## src/rtl/rate_conv_sched.sv

```systemverilog
// Round-robin scheduler feeding the shared 4-to-3 rate-converter input from
// NCH sample sources; accepted samples are registered with their channel tag.

module rcs_lane #(
   parameter int CW      = 2,
   parameter int LANE_ID = 0
) (
   input  logic          serve,
   input  logic          gate,
   input  logic [CW-1:0] grant,
   output logic          ready
);
   assign ready = serve & gate & (grant == CW'(LANE_ID));
endmodule

module rate_conv_sched #(
   parameter int DW  = 8,
   parameter int NCH = 4,
   parameter int CW  = $clog2(NCH)
) (
   input  logic              clk_div3,
   input  logic              reset,
   input  logic              enable,
   input  logic [3:0]        burst_len,
   input  logic [NCH-1:0]    req_valid,
   input  logic [NCH*DW-1:0] req_data,
   output logic [NCH-1:0]    req_ready,
   output logic [DW-1:0]     conv_x,
   output logic [CW-1:0]     conv_ch,
   output logic              conv_vld,
   output logic              busy
);
   typedef enum logic {IDLE, SERVE} state_t;

   state_t                   state_q, state_d;
   logic [CW-1:0]            ptr_q, ptr_d;
   logic [CW-1:0]            grant_q, grant_d;
   logic [3:0]               blen_q, blen_d;
   logic [3:0]               bcnt_q, bcnt_d;
   logic [DW-1:0]            conv_x_q, conv_x_d;
   logic [CW-1:0]            conv_ch_q, conv_ch_d;
   logic                     conv_vld_q, conv_vld_d;

   logic [NCH-1:0][DW-1:0]   req_data_a;
   logic                     found;
   logic [CW-1:0]            pick;
   logic                     xfer;
   logic [3:0]               bcnt_inc;

   assign req_data_a = req_data;

   // Ready is also gated by reset so a source never sees its sample taken
   // on an edge where the burst is being dropped.
   for (genvar i = 0; i < NCH; i++) begin : g_lane
      rcs_lane #(.CW(CW), .LANE_ID(i)) u_lane (
         .serve (state_q == SERVE),
         .gate  (enable & reset),
         .grant (grant_q),
         .ready (req_ready[i])
      );
   end

   // First valid source at or above ptr; NCH is a power of two so the
   // CW-bit add wraps modulo NCH for free.
   always_comb begin
      logic [CW-1:0] idx;
      found = 1'b0;
      pick  = '0;
      idx   = '0;
      for (int k = 0; k < NCH; k++) begin
         idx = ptr_q + CW'(k);
         if (!found && req_valid[idx]) begin
            found = 1'b1;
            pick  = idx;
         end
      end
   end

   assign xfer     = req_valid[grant_q] & req_ready[grant_q];
   assign bcnt_inc = bcnt_q + 4'd1;

   always_comb begin
      state_d    = state_q;
      ptr_d      = ptr_q;
      grant_d    = grant_q;
      blen_d     = blen_q;
      bcnt_d     = bcnt_q;
      conv_x_d   = '0;
      conv_ch_d  = conv_ch_q;
      conv_vld_d = 1'b0;
      if (state_q == IDLE) begin
         if (enable && found) begin
            grant_d = pick;
            blen_d  = (burst_len == 4'd0) ? 4'd1 : burst_len;
            bcnt_d  = 4'd0;
            state_d = SERVE;
         end
      end else begin
         if (xfer) begin
            conv_x_d   = req_data_a[grant_q];
            conv_ch_d  = grant_q;
            conv_vld_d = 1'b1;
            bcnt_d     = bcnt_inc;
            if (bcnt_inc == blen_q) begin
               state_d = IDLE;
               ptr_d   = grant_q + CW'(1);
            end
         end else begin
            // A stalled or disabled source forfeits the rest of its burst.
            state_d = IDLE;
            ptr_d   = grant_q + CW'(1);
         end
      end
   end

   always_ff @(posedge clk_div3) begin
      if (!reset) begin
         state_q    <= IDLE;
         ptr_q      <= '0;
         grant_q    <= '0;
         blen_q     <= 4'd1;
         bcnt_q     <= 4'd0;
         conv_x_q   <= '0;
         conv_ch_q  <= '0;
         conv_vld_q <= 1'b0;
      end else begin
         state_q    <= state_d;
         ptr_q      <= ptr_d;
         grant_q    <= grant_d;
         blen_q     <= blen_d;
         bcnt_q     <= bcnt_d;
         conv_x_q   <= conv_x_d;
         conv_ch_q  <= conv_ch_d;
         conv_vld_q <= conv_vld_d;
      end
   end

   assign conv_x   = conv_x_q;
   assign conv_ch  = conv_ch_q;
   assign conv_vld = conv_vld_q;
   assign busy     = (state_q == SERVE);
endmodule

```

## config.mk

```make
export PLATFORM = asap7
export DESIGN_NAME = rate_conv_sched
export DESIGN_NICKNAME = d
export VERILOG_FILES = /design/src/rtl/rate_conv_sched.sv
export SDC_FILE = /design/constraint.sdc
export NUM_CORES = 1
export LEC_CHECK = 0
export BUFFER_PORTS_ARGS = -buffer_cell BUFx4_ASAP7_75t_R
export CAP_MARGIN = 15
export CORE_MARGIN = 1
export CORE_UTILIZATION = 51
export CORNER = TC
export DETAILED_ROUTE_END_ITERATION = 7
export PLACE_DENSITY = 0.84
export SLEW_MARGIN = 20
export SYNTH_ARGS = -nofsm -noshare
export SYNTH_HDL_FRONTEND = slang
export SYNTH_HIERARCHICAL = 1
export SYNTH_MINIMUM_KEEP_SIZE = 0
export SYNTH_SLANG_ARGS = --single-unit
```

## constraint.sdc

```tcl
# times in ps, capacitances in fF
create_clock -name clk_div3 -period 506 [get_ports clk_div3]
set_clock_uncertainty 5 [all_clocks]
set_input_delay 50.6 -clock clk_div3 [delete_from_list [all_inputs] [get_ports clk_div3]]
set_output_delay 50.6 -clock clk_div3 [all_outputs]
set_load 2 [all_outputs]
```

==> flow_summary.toml, run 1 <==
[timing]
tightest_slew_ps = 106
fin_ws_ps = 131
holdWs_ps = 24.0
hold_violations = 0
timing.final.crit_share_pct = 74.0
final_max_slew_viol_count = 0
timing.slew.headroom_pct = 67.0
finalSetupTns_ps = 0
post-route-min-period_ps = 375
fmax_ghz = 2.67
rsz0062_at_grt = "no"
setup_viol = 0

[power]
pwr-share-comb_pct = 30.4
swShare_pct = 28.2
seqPwrFrac_pct = 49.3
intPower_mw = 0.0871
power_frac_clock_pct = 20.3
leakage_nw = 28.7
p_sw_mw = 0.0343
peakVddDrop_uv = 1360
powerDensity_nw_per_um2 = 4100

[setup_path]
critPathKind = "register to register"
required_ps = 539
timing.rr.end = "conv_x[7]"
critPathLaunchType = "register"
ff2ff_path_depth = 8
arrival_ps = 408
crit_path_max_fanout = 18
worstSetupEndpointType = "register"
regToRegStartpoint = "grant_q[0]"
r2r_setup_slack_ps = 131

[layout]
fill_cells = 241
n_antenna_cell = 0
layout_common_cells = "BUFx4 (58), INVx1 (26), AND2x2 (26), AO21x1 (26), DFFHQNx1 (24)"
final_net_count = 292
layout-drive-gt1-share_pct = 53.6
multi_input_area_um2 = 13.4
regArea_um2 = 7.00
syn_to_final_growth_pct = 32.3
layout_commonest_cell = "BUFx4"

[clocking]
post_cts_resized = 0
cts_tree = "built"
h-tree-depth = 1
cts_setup_buffers = 0
clock_latency_ps = 50
clock_sinks = 24
numCtsBuffers = 3
clock-root-buffer = "BUFx2"
path_clk_slew_ps = 43
holdBufCountCts = 0
cts_buffer_depth = 2

[hold_path]
min_delay_path_depth = 2
holdPathEnd = "bcnt_q[1]"
holdCritStartpoint = "reset"
hold_class = "input port to register"

[yosys]
async_reset_ff_share_pct = 0
ys.warnings.count = 36
ys_types = 27
netlist_area_um2 = 22.4
ys_seq_area_share_pct = 31.3
ys.flop_type = "DFFHQNx1"
syn_area_per_cell_um2 = 0.116
syn_nets = 235
synthCells = 192
ys_ff_latch = 24

[placement]
dpl.hpwl_um = 361
place.gp.congestion = 0.513
place_ws_ps = 138
portBuffers = 58

[global_route]
use_m3_pct = 14.8
grt_pass1_wl_um = 765
use_m4_pct = 2.50
grt_max_degree = 23
m2_usage_pct = 16.7
top_usage_layer = "M2"
gr-usage-all-layers_pct = 7.80
overflow = 0
grt_pass1_vias = 1827

[die]
die_y_um = 8.62
rows = 24
start_util_pct = 52.4
ioPinCount = 59
coreArea_um2 = 42.7
die_w_um = 8.62
dieArea_um2 = 74.3

[route]
first_pass_iters = 4
avgRoutedWirePerCell_um = 1.50
drc = 0
vias = 1866
via_per_inst = 6.30
routed_wirelength_um = 443
ant_nets = 0
drtIter0Drc = 44

[run_status]
status = "completed"

[run]
cap_viol_max_count = 0
-- cell usage after synthesis, types with 3 or more instances --
cell type,number,area share (%)
AND2x2,26,10
AO21x1,26,10
INVx1,26,5.1
DFFHQNx1,24,31
OA211x2,16,8.3
OR2x2,12,4.7
BUFx2,9,2.9
NAND2x1,8,3.1
AO221x1,6,3.9
AND4x2,4,2.1
OR3x1,4,1.6
OR4x1,4,1.8
AOI21x1,3,1.6
INVx2,3,0.78
NOR2x1,3,1.2
XOR2x2,3,2.2
-- layer usage --
layer,wire [um],share of wire [%]
M2,157,35
M7,0,0
M5,34,7.7
M3,210,47
M4,41,9.3
M6,0,0
-- cells by family after synthesis --
| family | count (synthesis) | synth area share (%) |
|---|---|---|
| xor gates and xnor gates | 5 | 3.65 |
| buffers and inverters | 38 | 8.80 |
| AOI/OAI and AO/OA | 58 | 28.4 |
| DFF | 24 | 31.3 |
| and+or+nand+nor | 67 | 27.9 |
-- power groups by stage --
stage / clock network, mW / registers, mW / logic (mW)
final: 0.0246 / 0.0598 / 0.0369
after global routing: 0.0263 / 0.0600 / 0.0387
after CTS: 0.0247 / 0.0598 / 0.0370
after detailed placement: 0 / 0.0624 / 0.0370
after global placement: 0 / 0.0624 / 0.0368
after floorplan: 0 / 0.0621 / 0.0251
-- flip-flops by register name, summed over array words and instances (netlist names) --
register and count:
grant_q 2, ptr_q 2, bcnt_q 4, blen_q 4
conv_x 8, busy 1, conv_vld 1, conv_ch 2
-- area by class of cell --
class / count / area share [%]
well taps: 48 / 4.73
repair buffers: 61 / 20.9
flip-flops and latches: 24 / 23.7
multi-input cells: 130 / 45.3
clock buffers: 3 / 0.739
inverters: 29 / 4.44
clock inverters: 1 / 0.246
-- how the worst max path moves through the flow --
stage | startpoint | endpoint | slack (ps)
3_5_place_dp | grant_q[0] | conv_x[2] | 138
3_3_place_gp | grant_q[0] | conv_x[4] | 140
4_1_cts | grant_q[0] | conv_x[7] | 133
2_1_floorplan | grant_q[0] | conv_x[0] | 120
5_1_grt | grant_q[0] | conv_x[7] | 121
6_report | grant_q[0] | conv_x[7] | 131
-- metrics by stage --
step           utilization, %  area, um^2  instances  total power, mW
2_1_floorplan               -        22.4        192           0.0872
3_3_place_gp             68.6        29.3        292           0.0992
3_5_place_dp             68.6        29.3        292           0.0994
4_1_cts                  69.3        29.6        296            0.122
5_1_grt                  69.3        29.6        296            0.125
6_report                 69.3        29.6        296            0.121
-- worst max-delay path, cell delays in order (launching register included) --
cell and delay [ps]:
DFFHQNx1 61, INVx1 34, BUFx3 44, AND4x2 43, AND2x2 23, AO221x1 30
AND3x1 55, AND2x4 37, OA211x2 28
Power figures use the tool's default switching activity.
==> inputs of run 2 (changes only) <==
- clock period: 506 -> 360 ps (I/O delays scaled with it)
==> run 2 against run 1 <==
Against the previous run: sequential share of layout area decreased by 0.15 points; register-to-register slack got worse by 110 ps; critical endpoint is now conv_x[6]; fmax increased by 12%; die area unchanged; flip-flop and latch count unchanged; routed wire length decreased by 2.5%; critical path depth decreased by 1; critical path type unchanged; clock power increased by 41%; via count decreased by 2.9%.
==> flow_summary.toml, run 2 (synthesis gave the netlist of run 1 again) <==
[clocking]
clock-root-buffer = "BUFx2"
post_cts_resized = 0
holdBufCountCts = 0
cts_setup_buffers = 0
cts_buffer_depth = 2
path_clk_slew_ps = 42
cts_tree = "built"
clock_latency_ps = 50
clock_sinks = 24
numCtsBuffers = 3
h-tree-depth = 1

[power]
swShare_pct = 28.2
leakage_nw = 29.0
p_sw_mw = 0.0482
intPower_mw = 0.123
power_frac_clock_pct = 20.3
power.total_mw = 0.171
powerDensity_nw_per_um2 = 5750
pwr-share-comb_pct = 30.7
peakVddDrop_uv = 1640
seqPwrFrac_pct = 49.0

[route]
vias = 1812
routed_wirelength_um = 432
via_per_inst = 6.08
ant_nets = 0
routedLengthm2_um = 167
drtIter0Drc = 41
wl_m3_um = 192
first_pass_iters = 4
wl_m4_um = 36
drc = 0
avgRoutedWirePerCell_um = 1.45

[setup_path]
critPathLaunchType = "register"
r2r_setup_slack_ps = 25
ff2ff_path_depth = 7
regToRegStartpoint = "grant_q[1]"
worstSetupEndpointType = "register"
timing.rr.end = "conv_x[6]"
crit_path_max_fanout = 9
required_ps = 398
critPathKind = "register to register"
arrival_ps = 373

[timing]
fmax_ghz = 2.98
final_max_slew_viol_count = 0
timing.slew.headroom_pct = 76.0
post-route-min-period_ps = 335
finalSetupTns_ps = 0
tightest_slew_ps = 76.8
holdWs_ps = 8.17
fin_ws_ps = 24.8
rsz0062_at_grt = "no"
timing.final.crit_share_pct = 93.1
hold_violations = 0
setup_viol = 0

[layout]
n_antenna_cell = 0
largest_register_ffs = 8
syn_to_final_growth_pct = 33.1
layout_commonest_cell = "BUFx4"
layout-drive-gt1-share_pct = 54.4
regArea_um2 = 7.00
fill_cells = 248
fin_area_um2 = 29.8
layout_common_cells = "BUFx4 (58), AND2x2 (26), AO21x1 (26)"
multi_input_area_um2 = 13.4
final_net_count = 294

[hold_path]
holdCritStartpoint = "reset"
holdPathEnd = "bcnt_q[1]"
min_delay_path_depth = 2
hold_class = "input port to register"

[die]
die_y_um = 8.62
start_util_pct = 52.4
die_w_um = 8.62
ioPinCount = 59
rows = 24
dieArea_um2 = 74.3
coreArea_um2 = 42.7

[global_route]
overflow = 0
grt_pass1_vias = 1802
gr-usage-all-layers_pct = 7.61
grt_max_degree = 23
grt_pass1_wl_um = 755

[run_status]
status = "completed"

[placement]
place_ws_ps = 23.7
place.gp.congestion = 0.501
dpl.hpwl_um = 367
dpl_cell_area_um2 = 29.5
portBuffers = 58

[run]
cap_viol_max_count = 0
## run 2: power groups by stage
stage / Sequential [mW] / Clock (mW) / Combinational (mW)
3_5_place_dp: 0.0874 / 0 / 0.0528
2_1_floorplan: 0.0874 / 0 / 0.0355
5_1_grt: 0.0840 / 0.0369 / 0.0554
3_3_place_gp: 0.0874 / 0 / 0.0526
6_report: 0.0838 / 0.0348 / 0.0526
4_1_cts: 0.0838 / 0.0349 / 0.0528
## run 2: per-layer routing
metal | global-route usage, % | vias up | part of all wire, %
M1 | - | 776 | -
M2 | 16.3 | 893 | 39
M3 | 14.0 | 105 | 44
M4 | 2.40 | 38 | 8.3
M5 | 4.68 | 0 | 8.3
M6 | 0 | 0 | 0
M7 | 0 | - | 0
## run 2: how the worst max path moves through the flow
| stage | startpoint | to | slack (ps) | depth (start not counted) |
|---|---|---|---|---|
| 6_report | grant_q[1] | conv_x[6] | 25 | 7 |
| 5_1_grt | grant_q[1] | conv_x[6] | 10 | 7 |
| 4_1_cts | grant_q[1] | conv_x[6] | 24 | 7 |
| 3_5_place_dp | grant_q[1] | conv_x[6] | 24 | 7 |
| 3_3_place_gp | grant_q[1] | conv_x[3] | 29 | 7 |
| 2_1_floorplan | grant_q[0] | conv_x[0] | 2 | 10 |
## run 2: area by class of cell
type / count / area share [%]
clock buffer: 3 / 0.735
clock inverter: 1 / 0.245
inverter: 29 / 4.46
multi-input combinational: 130 / 45.0
sequential: 24 / 23.5
tap: 48 / 4.70
timing repair buffer: 63 / 21.4
## run 2: critical path: stages, from the launching register on
cell and delay, ps:
DFFHQNx1 61, INVx1 39, AND4x2 47, AND2x2 23, AO221x1 30, AND3x1 56
AND2x4 37, OA211x2 28
## run 2: through the flow
stage / instances / util (%)
2_1_floorplan: 192 / -
3_3_place_gp: 294 / 69.1
3_5_place_dp: 294 / 69.1
4_1_cts: 298 / 69.7
5_1_grt: 298 / 69.7
6_report: 298 / 69.7
==> inputs of run 3 (changes only) <==
- ABC_AREA: default -> 1
- CORE_UTILIZATION: 51 -> 54
- PLACE_DENSITY: 0.84 -> 0.85
- TNS_END_PERCENT: default -> 5
==> run 3 against run 2 <==
Against the previous run: die area rose by 12%; highest routed layer unchanged; largest cell class unchanged; clock power up 3%; design area rose by 16%; combinational power increased by 51%.
==> flow_summary.toml, run 3 <==
[setup_path]
required_ps = 391
cp_cell_sequence = "INVx2, NAND2x1, NOR2x2, AND4x1, NOR2x1, NAND2x2, NAND2x2, INVx1, NAND2x1, AOI21x1"
ff2ff_path_depth = 10
regToRegStartpoint = "busy"
crit_path_max_fanout = 8
arrival_ps = 356
slowest_stage = "DFFHQNx1"
max_stage_delay_ps = 76
critPathKind = "register to register"
crit_buf_inv = 2
path_delay_family = "simple AND/OR/NAND/NOR gates"
r2r_setup_slack_ps = 35
critPathLaunchType = "register"
worstSetupEndpointType = "register"
timing.rr.end = "bcnt_q[1]"

[clocking]
post_cts_resized = 0
clock-root-buffer = "BUFx2"
numCtsBuffers = 3
clock_latency_ps = 51
cts_buffer_depth = 2
holdBufCountCts = 0
cts_tree = "built"
cts_setup_buffers = 0
clock_sinks = 24
path_clk_slew_ps = 43
h-tree-depth = 1

[timing]
hold_violations = 0
fmax_ghz = 3.07
post-route-min-period_ps = 325
tightest_slew_ps = 114
timing.slew.headroom_pct = 64.4
setup_viol = 0
timing.final.crit_share_pct = 90.3
finalSetupTns_ps = 0
rsz0062_at_grt = "no"
fin_ws_ps = 34.8
holdWs_ps = 7.66
final_max_slew_viol_count = 0

[hold_path]
min_delay_path_depth = 2
hold_class = "input port to register"
holdPathEnd = "busy"
holdCritStartpoint = "reset"

[global_route]
gr-usage-all-layers_pct = 8.54
grt_max_degree = 23
overflow = 0
grt_pass1_wl_um = 885
grt_pass1_vias = 2023

[yosys]
ys_ff_latch = 24
synth_common_cells = "OA21x2 (47), INVx1 (30), DFFHQNx1 (24), AOI21x1 (20), NAND2x1 (18)"
syn_nets = 275
ys.warnings.count = 36
synthCells = 232
yosysMostFrequentCell = "OA21x2"
syn_area_per_cell_um2 = 0.118
ys_seq_area_share_pct = 25.6
ys.flop_type = "DFFHQNx1"
ys_types = 26
netlist_area_um2 = 27.3
ys_top_cells_by_area = "DFFHQNx1 (26%), OA21x2 (18%), AOI21x1 (8.5%)"
async_reset_ff_share_pct = 0
synth.top_cell.area_share_pct = 25.6
synth_top_area_cell = "DFFHQNx1"

[route]
avgRoutedWirePerCell_um = 1.56
via_per_inst = 6.04
drc = 0
ant_nets = 0
wl_m3_um = 247
first_pass_iters = 2
vias = 2061
routed_wirelength_um = 533
routedLengthm2_um = 196
drtIter0Drc = 13
wl_m4_um = 67

[die]
dieArea_um2 = 83.0
start_util_pct = 55.0
die_y_um = 9.11
rows = 26
die_w_um = 9.11
ioPinCount = 59
coreArea_um2 = 49.7

[run]
cap_viol_max_count = 0

[run_status]
status = "completed"

[layout]
largest_register_ffs = 8
layout_common_cells = "BUFx4 (58), OA21x2 (47), INVx1 (30)"
syn_to_final_growth_pct = 26.2
final_net_count = 333
postLayoutCoreUtil_pct = 69.4
layout_commonest_cell = "BUFx4"
layout-drive-gt1-share_pct = 52.6
n_antenna_cell = 0

[placement]
dpl.hpwl_um = 440
place_ws_ps = 44.0
place.gp.congestion = 0.508
portBuffers = 58

[power]
power.total_mw = 0.201
leakage_nw = 33.1
peakVddDrop_uv = 1690
powerDensity_nw_per_um2 = 5820
run 3: through the flow:
step	instances	instance area (um^2)
2_1_floorplan	232	27.3
3_3_place_gp	337	34.2
3_5_place_dp	337	34.2
4_1_cts	341	34.5
5_1_grt	341	34.5
6_report	341	34.5
run 3: metal layers:
layer	part of all wire, %	up-vias	track usage (%)
M1	-	862	-
M4	13	25	2.47
M6	0	0	0
M7	0	-	0
M5	4.1	0	2.63
M3	46	122	16.9
M2	37	1052	19.5
run 3: cell type report:
type                    count  area (um^2)
multi-input cells         161         17.6
fillers                   291         15.2
flip-flops and latches     24         7.00
repair buffers             61         6.18
inverters                  39         1.87
well taps                  52         1.52
clock buffers               3        0.219
clock inverters             1       0.0729
run 3: worst max path at each step:
stage | cells after the start | from | endpoint | slack [ps]
floorplan | 12 | grant_q[0] | bcnt_q[1] | 19
global placement | 9 | busy | conv_x[2] | 49
detailed placement | 10 | busy | bcnt_q[2] | 44
CTS | 10 | busy | bcnt_q[1] | 36
global route | 10 | busy | bcnt_q[1] | 22
finish | 10 | busy | bcnt_q[1] | 35
run 3: report_power, final:
group / total (mW) / switching (mW) / internal (mW)
Clock: 0.0357 / 0.0259 / 0.00989
Sequential: 0.0855 / 0.00368 / 0.0818
Combinational: 0.0796 / 0.0397 / 0.0398
run 3: cell families (layout without fill, tap and decap cells):
family	after synthesis	after routing	share of synthesized area, %
xor+xnor	4	4	2.40
simple gates	68	68	27.3
flops	24	24	25.6
buf+inv	47	104	9.87
compound gates	89	89	34.8
run 3: worst register-to-register path: cells and delay by family, from the launching register on:
| kind | cells | stage delay [ps] |
|---|---|---|
| and+or+nand+nor | 7 | 145 |
| DFF | 1 | 76 |
| buffers and inverters | 2 | 71 |
| AOI/OAI and AO/OA | 1 | 14 |
